### src/rtl/rf_regfile_trace_pkg.sv
// Shared constants and helpers for the MIPS register file with write-trace FIFO.
// Imported by the interface, the trace FIFO and the top level.
package rf_regfile_trace_pkg;

  localparam int RF_DW        = 32;
  localparam int RF_AW        = 5;
  localparam int RF_ZERO_ADDR = 0;
  localparam int RF_TRC_DEPTH = 8;
  localparam int RF_SEQ_W     = 8;
  localparam int RF_DROP_W    = 16;

  // Saturating increment for the dropped-entry counter.
  function automatic logic [RF_DROP_W-1:0] sat_inc(input logic [RF_DROP_W-1:0] v);
    return (v == '1) ? v : v + RF_DROP_W'(1);
  endfunction

endpackage

### src/rtl/rf_regfile_trace_if.sv
// Register-file bus: WB write side, ID read side and the trace drain port.
// The master modport is the pipeline/monitor side, the slave modport is the register file.
interface rf_regfile_trace_if
  import rf_regfile_trace_pkg::*;
#(
  parameter int DW    = RF_DW,
  parameter int AW    = RF_AW,
  parameter int SEQ_W = RF_SEQ_W
) ();

  logic [AW-1:0]        rf_in_ra1;
  logic [AW-1:0]        rf_in_ra2;
  logic                 rf_in_wre;
  logic [AW-1:0]        rf_in_wa;
  logic [DW-1:0]        rf_in_wd;
  logic [DW-1:0]        rf_out_rd1;
  logic [DW-1:0]        rf_out_rd2;
  logic                 trc_valid;
  logic                 trc_ready;
  logic [AW-1:0]        trc_wa;
  logic [DW-1:0]        trc_wd;
  logic [SEQ_W-1:0]     trc_seq;
  logic                 trc_ovf;
  logic [RF_DROP_W-1:0] trc_drop_cnt;

  modport master (
    output rf_in_ra1, rf_in_ra2, rf_in_wre, rf_in_wa, rf_in_wd, trc_ready,
    input  rf_out_rd1, rf_out_rd2, trc_valid, trc_wa, trc_wd, trc_seq,
           trc_ovf, trc_drop_cnt
  );

  modport slave (
    input  rf_in_ra1, rf_in_ra2, rf_in_wre, rf_in_wa, rf_in_wd, trc_ready,
    output rf_out_rd1, rf_out_rd2, trc_valid, trc_wa, trc_wd, trc_seq,
           trc_ovf, trc_drop_cnt
  );

endinterface

### src/rtl/rf_trace_fifo.sv
// Synchronous FIFO for register-write trace entries; no fall-through, head is registered storage.
// Pointers carry one extra wrap bit so full and empty are distinguishable.
module rf_trace_fifo
  import rf_regfile_trace_pkg::*;
#(
  parameter int W     = RF_AW + RF_DW + RF_SEQ_W,
  parameter int DEPTH = RF_TRC_DEPTH
) (
  input  logic         clk,
  input  logic         rst_l,
  input  logic         push,
  input  logic [W-1:0] din,
  output logic         full,
  input  logic         pop,
  output logic         empty,
  output logic [W-1:0] dout
);

  localparam int           IW      = $clog2(DEPTH);
  localparam logic [IW:0]  PTR_ONE = (IW + 1)'(1);

  logic [IW:0]  wptr_q, wptr_d;
  logic [IW:0]  rptr_q, rptr_d;
  logic [W-1:0] mem_q [DEPTH];
  logic [W-1:0] mem_d [DEPTH];
  logic         do_push, do_pop;

  assign empty = (wptr_q == rptr_q);
  assign full  = (wptr_q[IW] != rptr_q[IW]) && (wptr_q[IW-1:0] == rptr_q[IW-1:0]);
  assign dout  = mem_q[rptr_q[IW-1:0]];

  // NOTE: every variable in always_comb gets a default first, otherwise a latch is inferred.
  always_comb begin
    do_pop  = pop && !empty;
    do_push = push && (!full || do_pop);
    wptr_d  = wptr_q;
    rptr_d  = rptr_q;
    mem_d   = mem_q;
    if (do_push) begin
      mem_d[wptr_q[IW-1:0]] = din;
      wptr_d                = wptr_q + PTR_ONE;
    end
    if (do_pop) begin
      rptr_d = rptr_q + PTR_ONE;
    end
  end

  // NOTE: sequential state uses non-blocking assignments so all flops update from pre-edge values.
  always_ff @(posedge clk or negedge rst_l) begin
    if (!rst_l) begin
      wptr_q <= '0;
      rptr_q <= '0;
    end else begin
      wptr_q <= wptr_d;
      rptr_q <= rptr_d;
    end
  end

  // NOTE: storage is deliberately not reset; the pointers alone define which entries are valid.
  always_ff @(posedge clk) begin
    mem_q <= mem_d;
  end

endmodule

### src/rtl/rf_regfile_trace.sv
// MIPS 32x32 register file: two bypassed async read ports, one sync write port, r0 = 0.
// Every architectural write is also logged with a sequence number into a drainable trace FIFO.
module rf_regfile_trace
  import rf_regfile_trace_pkg::*;
#(
  parameter int DW        = RF_DW,
  parameter int AW        = RF_AW,
  parameter int TRC_DEPTH = RF_TRC_DEPTH,
  parameter int SEQ_W     = RF_SEQ_W
) (
  input  logic              clk,
  input  logic              rst_l,
  rf_regfile_trace_if.slave bus
);

  localparam int               NREG    = 2 ** AW;
  localparam int               TW      = AW + DW + SEQ_W;
  localparam logic [AW-1:0]    ZERO_A  = AW'(RF_ZERO_ADDR);
  localparam logic [SEQ_W-1:0] SEQ_ONE = SEQ_W'(1);

  logic [DW-1:0]        regs_q [NREG];
  logic [DW-1:0]        regs_d [NREG];
  logic [SEQ_W-1:0]     seq_q, seq_d;
  logic                 ovf_q, ovf_d;
  logic [RF_DROP_W-1:0] drop_cnt_q, drop_cnt_d;

  logic          log_ev;
  logic          fifo_push, fifo_pop, fifo_full, fifo_empty, drop;
  logic [TW-1:0] fifo_din, fifo_dout;

  // Read ports: r0 is hard zero, a same-cycle write to the read address wins over the array.
  always_comb begin
    bus.rf_out_rd1 = '0;
    bus.rf_out_rd2 = '0;
    if (rst_l) begin
      if (bus.rf_in_ra1 != ZERO_A) begin
        bus.rf_out_rd1 = (bus.rf_in_wre && (bus.rf_in_wa == bus.rf_in_ra1))
                         ? bus.rf_in_wd : regs_q[bus.rf_in_ra1];
      end
      if (bus.rf_in_ra2 != ZERO_A) begin
        bus.rf_out_rd2 = (bus.rf_in_wre && (bus.rf_in_wa == bus.rf_in_ra2))
                         ? bus.rf_in_wd : regs_q[bus.rf_in_ra2];
      end
    end
  end

  always_comb begin
    log_ev     = bus.rf_in_wre && (bus.rf_in_wa != ZERO_A);
    fifo_pop   = !fifo_empty && bus.trc_ready;
    fifo_push  = log_ev && (!fifo_full || fifo_pop);
    drop       = log_ev && !fifo_push;
    fifo_din   = {bus.rf_in_wa, bus.rf_in_wd, seq_q};

    regs_d     = regs_q;
    seq_d      = seq_q;
    ovf_d      = ovf_q || drop;
    drop_cnt_d = drop ? sat_inc(drop_cnt_q) : drop_cnt_q;
    if (log_ev) begin
      regs_d[bus.rf_in_wa] = bus.rf_in_wd;
      // Dropped writes still consume a sequence number so the monitor sees the gap.
      seq_d                = seq_q + SEQ_ONE;
    end
  end

  // NOTE: the architectural registers must read zero out of reset, so the array is reset here.
  always_ff @(posedge clk or negedge rst_l) begin
    if (!rst_l) begin
      for (int i = 0; i < NREG; i++) begin
        regs_q[i] <= '0;
      end
      seq_q      <= '0;
      ovf_q      <= 1'b0;
      drop_cnt_q <= '0;
    end else begin
      regs_q     <= regs_d;
      seq_q      <= seq_d;
      ovf_q      <= ovf_d;
      drop_cnt_q <= drop_cnt_d;
    end
  end

  rf_trace_fifo #(
    .W     (TW),
    .DEPTH (TRC_DEPTH)
  ) u_trace_fifo (
    .clk   (clk),
    .rst_l (rst_l),
    .push  (fifo_push),
    .din   (fifo_din),
    .full  (fifo_full),
    .pop   (fifo_pop),
    .empty (fifo_empty),
    .dout  (fifo_dout)
  );

  assign bus.trc_valid                       = !fifo_empty;
  assign {bus.trc_wa, bus.trc_wd, bus.trc_seq} = fifo_dout;
  assign bus.trc_ovf                         = ovf_q;
  assign bus.trc_drop_cnt                    = drop_cnt_q;

endmodule
### src/flat_wrapper.sv
// flat-port wrapper written by rule: the top's interface ports become plain ports
module rf_regfile_trace_flat import rf_regfile_trace_pkg::*;
#(
  parameter int DW        = RF_DW,
  parameter int AW        = RF_AW,
  parameter int TRC_DEPTH = RF_TRC_DEPTH,
  parameter int SEQ_W     = RF_SEQ_W
)
  (clk, rst_l, bus_rf_in_ra1, bus_rf_in_ra2, bus_rf_in_wre, bus_rf_in_wa, bus_rf_in_wd, bus_trc_ready, bus_rf_out_rd1, bus_rf_out_rd2, bus_trc_valid, bus_trc_wa, bus_trc_wd, bus_trc_seq, bus_trc_ovf, bus_trc_drop_cnt);
  rf_regfile_trace_if #(.DW(DW), .AW(AW), .SEQ_W(SEQ_W)) bus_i ();
  input  logic clk;
  input  logic rst_l;
  input wire logic [$bits(bus_i.rf_in_ra1)-1:0] bus_rf_in_ra1;
  input wire logic [$bits(bus_i.rf_in_ra2)-1:0] bus_rf_in_ra2;
  input wire logic [$bits(bus_i.rf_in_wre)-1:0] bus_rf_in_wre;
  input wire logic [$bits(bus_i.rf_in_wa)-1:0] bus_rf_in_wa;
  input wire logic [$bits(bus_i.rf_in_wd)-1:0] bus_rf_in_wd;
  input wire logic [$bits(bus_i.trc_ready)-1:0] bus_trc_ready;
  output wire logic [$bits(bus_i.rf_out_rd1)-1:0] bus_rf_out_rd1;
  output wire logic [$bits(bus_i.rf_out_rd2)-1:0] bus_rf_out_rd2;
  output wire logic [$bits(bus_i.trc_valid)-1:0] bus_trc_valid;
  output wire logic [$bits(bus_i.trc_wa)-1:0] bus_trc_wa;
  output wire logic [$bits(bus_i.trc_wd)-1:0] bus_trc_wd;
  output wire logic [$bits(bus_i.trc_seq)-1:0] bus_trc_seq;
  output wire logic [$bits(bus_i.trc_ovf)-1:0] bus_trc_ovf;
  output wire logic [$bits(bus_i.trc_drop_cnt)-1:0] bus_trc_drop_cnt;
  assign bus_i.rf_in_ra1 = bus_rf_in_ra1;
  assign bus_i.rf_in_ra2 = bus_rf_in_ra2;
  assign bus_i.rf_in_wre = bus_rf_in_wre;
  assign bus_i.rf_in_wa = bus_rf_in_wa;
  assign bus_i.rf_in_wd = bus_rf_in_wd;
  assign bus_i.trc_ready = bus_trc_ready;
  assign bus_rf_out_rd1 = bus_i.rf_out_rd1;
  assign bus_rf_out_rd2 = bus_i.rf_out_rd2;
  assign bus_trc_valid = bus_i.trc_valid;
  assign bus_trc_wa = bus_i.trc_wa;
  assign bus_trc_wd = bus_i.trc_wd;
  assign bus_trc_seq = bus_i.trc_seq;
  assign bus_trc_ovf = bus_i.trc_ovf;
  assign bus_trc_drop_cnt = bus_i.trc_drop_cnt;
  rf_regfile_trace #(.DW(DW), .AW(AW), .TRC_DEPTH(TRC_DEPTH), .SEQ_W(SEQ_W)) u_core (.clk(clk), .rst_l(rst_l), .bus(bus_i));
endmodule
### config.mk
export PLATFORM = asap7
export DESIGN_NAME = rf_regfile_trace_flat
export DESIGN_NICKNAME = d
export VERILOG_FILES = /design/src/rtl/rf_regfile_trace_pkg.sv /design/src/rtl/rf_regfile_trace_if.sv /design/src/rtl/rf_trace_fifo.sv /design/src/rtl/rf_regfile_trace.sv /design/src/flat_wrapper.sv
export SDC_FILE = /design/constraint.sdc
export NUM_CORES = 2
export LEC_CHECK = 0
export BUFFER_PORTS_ARGS = -buffer_cell BUFx4_ASAP7_75t_R
export CAP_MARGIN = 20
export CORE_MARGIN = 1.2
export CORE_UTILIZATION = 40
export CORNER = BC
export CTS_BUF_LIST = BUFx4_ASAP7_75t_R
export DETAILED_ROUTE_END_ITERATION = 16
export SETUP_SLACK_MARGIN = 40.0
export SYNTH_ARGS = -nofsm -noshare
export SYNTH_HDL_FRONTEND = slang
export SYNTH_SLANG_ARGS = --single-unit
export TNS_END_PERCENT = 5
### constraint.sdc
# times in ps, capacitances in fF
create_clock -name clk -period 600 [get_ports clk]
set_input_delay 60 -clock clk [delete_from_list [all_inputs] [get_ports clk]]
set_output_delay 60 -clock clk [all_outputs]
set_load 0.5 [all_outputs]
After elaboration in Yosys (flattened, before gate mapping):

Cells that the tools add are included.

* register bits after elaboration: 1417
* latch bits: 0
* bits in writable memories: 0
* memory bits (read-only): 0
* bits of input ports: 51
* word-level logic and storage cells: 110
* memories kept: 0

* add/sub/neg operators: 4
* multiply operators: 0
* divide/modulo/power cells: 0
* magnitude comparators: 7
* equality and inequality tests: 6
* shift operators: 0
* mux-type cells: 21
* bitwise operators: 6
* reduce and logical (&&, ||, !) cells: 21

Operators with widths (count)
* $bwmux 1024: 1
* $bwmux 360: 1
* $mux 32: 11
* $bmux 32 s5: 2
* $demux 32 s5: 1
* $bmux 45 s3: 1
* $demux 45 s3: 1
* $mux 45: 3
* $ge 6x6->1 const B: 3
* $not 5->6: 3
* $add 16x1->16 const B: 1
* $eq 16x16->1 const B: 1
* $reduce_bool 5->1: 3
* $logic_and 1x1->1: 11
* $eq 5x5->1: 2
* $add 4x1->4 const B: 2
* $add 8x1->8 const B: 1
* $ge 4x4->1 const B: 2
* $not 3->4: 2
* $lt 6x1->1 const B: 1
* $eq 4x4->1: 1
* $lt 4x1->1 const B: 1
* $eq 3x3->1: 1
* $logic_not 1->1: 3
* 4 further kinds: 6

Longest topological paths before layout:

* depth in word-level cells: 8
* gate-level depth with buffers: 10
* mapped depth without buffers: 6

Modules after synthesis:

From an unflattened synthesis, not the netlist that was laid out.

* cells, all modules: 9271
* area, all modules: 1196.027 sq um

Modules (own cells, without submodules)
* rf_regfile_trace: times used 1, cells each 7189, area an instance 936.240 sq um, seq. area each 385.524 sq um
* rf_trace_fifo: times used 1, cells each 2082, area an instance 259.786 sq um, seq. area each 108.009 sq um

Worst setup path after synthesis:

Ideal clock, no wire load.

* path kind: input port to output port
* start: in bus_rf_in_ra2[2]
* end: out bus_rf_out_rd2[0]
* arrival time: 231.9 ps
* required time: 540.0 ps
* setup slack: 308.1 ps
* stages: 8
* path buffers: 2
* path through: BUFx2 XNOR2x2 AND4x1 AOI211x1 AND2x2 BUFx6f OA211x2 AO221x1

* cells in the longest elaborated chain, start to end: 7
* elaborated cells on any way between the ends: 10

RTL lines
* start: declaration: line flat_wrapper.sv:14 `input wire logic [$bits(bus_i.rf_in_ra2)-1:0] bus_rf_in_ra2;`
* $not 5->6 (not written as such): line rf_regfile_trace.sv:42 `? bus.rf_in_wd : regs_q[bus.rf_in_ra2];`
* $bmux 32 s5: line rf_regfile_trace.sv:42
* $mux 32 (not written as such) (2 in a row): line rf_regfile_trace.sv:42
* $mux 32: line rf_regfile_trace.sv:42
* $mux 32 (*): line rf_regfile_trace.sv:40 `if (bus.rf_in_ra2 != ZERO_A) begin`
* $mux 32 (*): line rf_regfile_trace.sv:35 `if (rst_l) begin`
* end: declaration: line flat_wrapper.sv:20 `output wire logic [$bits(bus_i.rf_out_rd2)-1:0] bus_rf_out_rd2;`

Every way passes the cells marked *; elsewhere a longest branch is shown, timed or not. The select of a mux whose other input is x is not followed.

Final worst setup path:

* start: reg u_core.u_trace_fifo.rptr_q[0]
* end: out bus_trc_wd[3]

* cells in the longest elaborated chain, start to end: 4

RTL lines
* start: declaration: line rf_trace_fifo.sv:23 `logic [IW:0] rptr_q, rptr_d;`
* start signal: assignment: line rf_trace_fifo.sv:55 `rptr_q <= rptr_d;`
* $not 3->4 (not written as such): line rf_trace_fifo.sv:30 `assign dout = mem_q[rptr_q[IW-1:0]];`
* $bmux 45 s3: line rf_trace_fifo.sv:30
* $mux 45 (not written as such) (2 in a row): line rf_trace_fifo.sv:30
* end: declaration: line flat_wrapper.sv:23 `output wire logic [$bits(bus_i.trc_wd)-1:0] bus_trc_wd;`

No other way between the ends. The select of a mux whose other input is x is not followed.

==> run summary <==
Status = finished with violations
Failing checks = slew limit
Sum Neg Setup Slack = 0 ps
Antenna viol nets, final = 0
Post-synth top flop = DFFASRHQNx1
Routed vias = 91100
Initial core utilization = 0.403
Worst Path Required = 540 ps
Cell row count = 200
Register clock-pin slew on the reported worst setup and hold paths = 14 ps
M4 usage = 0.0686
Fin crit share = 0.877
Clock Path Buffers = 4
WHS = 5.02 ps
Dpl hpwl = 22.2 mm
M3 GRT Util = 0.263
Pleak = 661 nW
Buffers on Ports = 177
Ports = 178
WS Path Type = flop to output pin
Slew Viols, Final = 99
Largest cells by area after synthesis = DFFASRHQNx1 33%, AO21x1 13%, NOR2x1 9.4%
Arrival time at the worst endpoint = 466 ps
Router iterations before antenna repair = 7
Max Cap Viol = 0
Final-stage net count = 9786
Clock network fraction of total power = 0.199
Peak VDD IR = 0.00692 V
Layout Cells excl Fill = 10500
Critical Path Sink Type = output pin
Post-synthesis cell type count = 34
Pwr Density = 11300 nW/um^2
Post-CTS setup repair buffer count = 0
Net Sw Frac = 0.333
CTS H-Tree Depth = 4
Yosys reg bits = 1385
Switching pwr = 4.73 mW
Overall Power = 14.2 mW
CTS tree = built
Syn Inst Count = 8920
Num CTS Buffers = 243
Async SR Flop Fraction = 0.740
Largest net degree at the start of global routing = 117
Worst slew pin tran = 396 ps
First-pass GRT wire length = 52.2 mm
Final setup vio count = 0
Min Clock Period, post-route = 526 ps
FF+latch area = 494 sq um
Cell internal pwr = 9.49 mW
Yosys top cell area share = 0.329
WL final = 37.4 mm
# placed instances = 9990
Area Growth Syn to Fin = 6.84%
Drt drc = 0
Maximum clock rate = 1.90 GHz
WL/cell = 3.56 um
Die Ht = 56.7 um
GPL Wtd Cong = 0.592
Synth warn = 1
DR vias/cell = 8.68
Top cells by count, synth = 1696 x AO21x1, 1276 x NOR2x1, 1025 x DFFASRHQNx1
Initial DRC count = 2481
Clock network latency to the later pin of the worst-skew pair = 116 ps
GR Layer Usage M2 = 0.304
CP max FO = 67
Layout Utilization = 0.431
Most used routing layer = M2
Clk sinks = 1385
FILL cells = 14500
HP Class = input port to async pin
Synthesized area = 1180 sq um
Layout cell share with drive strength beyond 1 = 0.270
Total GRT Usage = 0.134
Root Buffer = BUFx4
Mean Syn Cell Area = 0.132 sq um
Multi-input combinational cell area = 598 sq um
GR Overflow Total = 0
# diodes = 0
Core area = 2930 sq um
Setup Skew = 10.7 ps
Final hold vios = 0
Logic pwr share = 0.381
Number of global-route vias before repair = 78100
Flop pwr share = 0.420
Die area = 3220 sq um
Most common cell in the netlist = AO21x1
Max_slew headroom = -0.238
Unrepaired setup endpoints after global routing = false
Die X = 56.7 um
Seq/Total Area, Yosys = 0.418
Cell taking the most area after synthesis = DFFASRHQNx1
Worst setup SP type = flop
power by group through the flow:
stage / clock, mW / sequential [mW] / combinational, mW
after floorplan: 0 / 5.90 / 4.53
after CTS: 2.84 / 5.96 / 5.37
final: 2.83 / 5.97 / 5.42
after detailed placement: 0 / 6.04 / 5.31
after global routing: 2.98 / 6.03 / 5.65
after global placement: 0 / 6.03 / 5.27
cell usage in the layout (no fill, tap or decap), types with 2 or more instances in the layout:
master / instances
AND2x2: 469
AND3x1: 74
AND3x2: 14
AND4x1: 11
AND4x2: 8
AND5x2: 2
AO21x1: 1696
AO221x1: 94
AOI211x1: 200
AOI21x1: 40
BUFx12: 3
BUFx16f: 2
BUFx2: 100
BUFx3: 116
BUFx4: 552
BUFx6f: 69
DFFASRHQNx1: 1025
DFFHQNx1: 360
INVx1: 456
INVx2: 32
INVx3: 4
INVx4: 2
NAND2x1: 620
NOR2x1: 1276
OA211x2: 812
OA21x2: 166
OAI21x1: 58
OAI22x1: 30
OR2x2: 275
OR3x1: 91
OR4x1: 169
OR5x1: 3
TIEHIx1: 1025
XNOR2x2: 27
XOR2x2: 10
layer usage:
metal	part of all wire	vias up	routed length [um]
M1	-	31100	-
M2	0.34	51600	12700
M3	0.47	7619	17400
M4	0.17	760	6460
M5	0.021	27	798
M6	0.0025	0	93
M7	0	-	0
cell families after synthesis:
kind of cell	after synthesis	synth area share
buf+inv	1384	0.0764
compound gates	3099	0.275
flops	1385	0.418
other cells	1	0.0000370
simple gates	3014	0.226
xor+xnor	37	0.00502
cell type report:
class / instances / share of cell area
multi-input combinational: 6150 / 0.474
clock buffer: 379 / 0.0306
sequential: 1385 / 0.391
inverter: 465 / 0.0163
clock inverter: 31 / 0.00149
tie: 1025 / 0.0355
tap: 602 / 0.0139
timing repair buffer: 465 / 0.0371
per-stage QoR:
step,worst slack (ps),instance area [sq um]
after floorplan,308,1230
after global placement,107,1210
after detailed placement,110,1210
after CTS,60.0,1260
after global routing,49.1,1260
final,74.1,1260
sequential cells by signal, indices dropped and copies added (netlist names):
name and cells:
u_core.regs_q 992, u_core.u_trace_fifo.mem_q 360, u_core.bus.trc_drop_cnt 16, u_core.seq_q 8
u_core.u_trace_fifo.rptr_q 4, u_core.u_trace_fifo.wptr_q 4, u_core.bus.trc_ovf 1
what timing repair did:
action	in CTS	in global routing
setup endpoints to repair	0	0
endpoints found under the hold margin	929	1
gates resized for setup	0	0
hold buffers	99	1
critical path: stages (launching register included):
cell	delay (ps)
DFFASRHQNx1	44
BUFx3	52
INVx2	99
OA211x2	73
AO21x1	17
OA21x2	18
BUFx4	19
final timing paths:
check	from	to	slack (ps)	depth (start not counted)
max in group asynchronous	rst_l	u_core.regs_q[102]	303	6
min in group clk	bus_rf_in_wd[13]	u_core.regs_q[781]	13	4
worst max-delay path	u_core.u_trace_fifo.rptr_q[0]	bus_trc_wd[3]	74	6
worst min register to register	u_core.u_trace_fifo.mem_q[47]	u_core.u_trace_fifo.mem_q[47]	36	1
worst max register to register	u_core.u_trace_fifo.rptr_q[0]	u_core.u_trace_fifo.mem_q[294]	188	8
worst min-delay path	rst_l	u_core.regs_q[804]	5	4
Power figures use the tool's default switching activity.
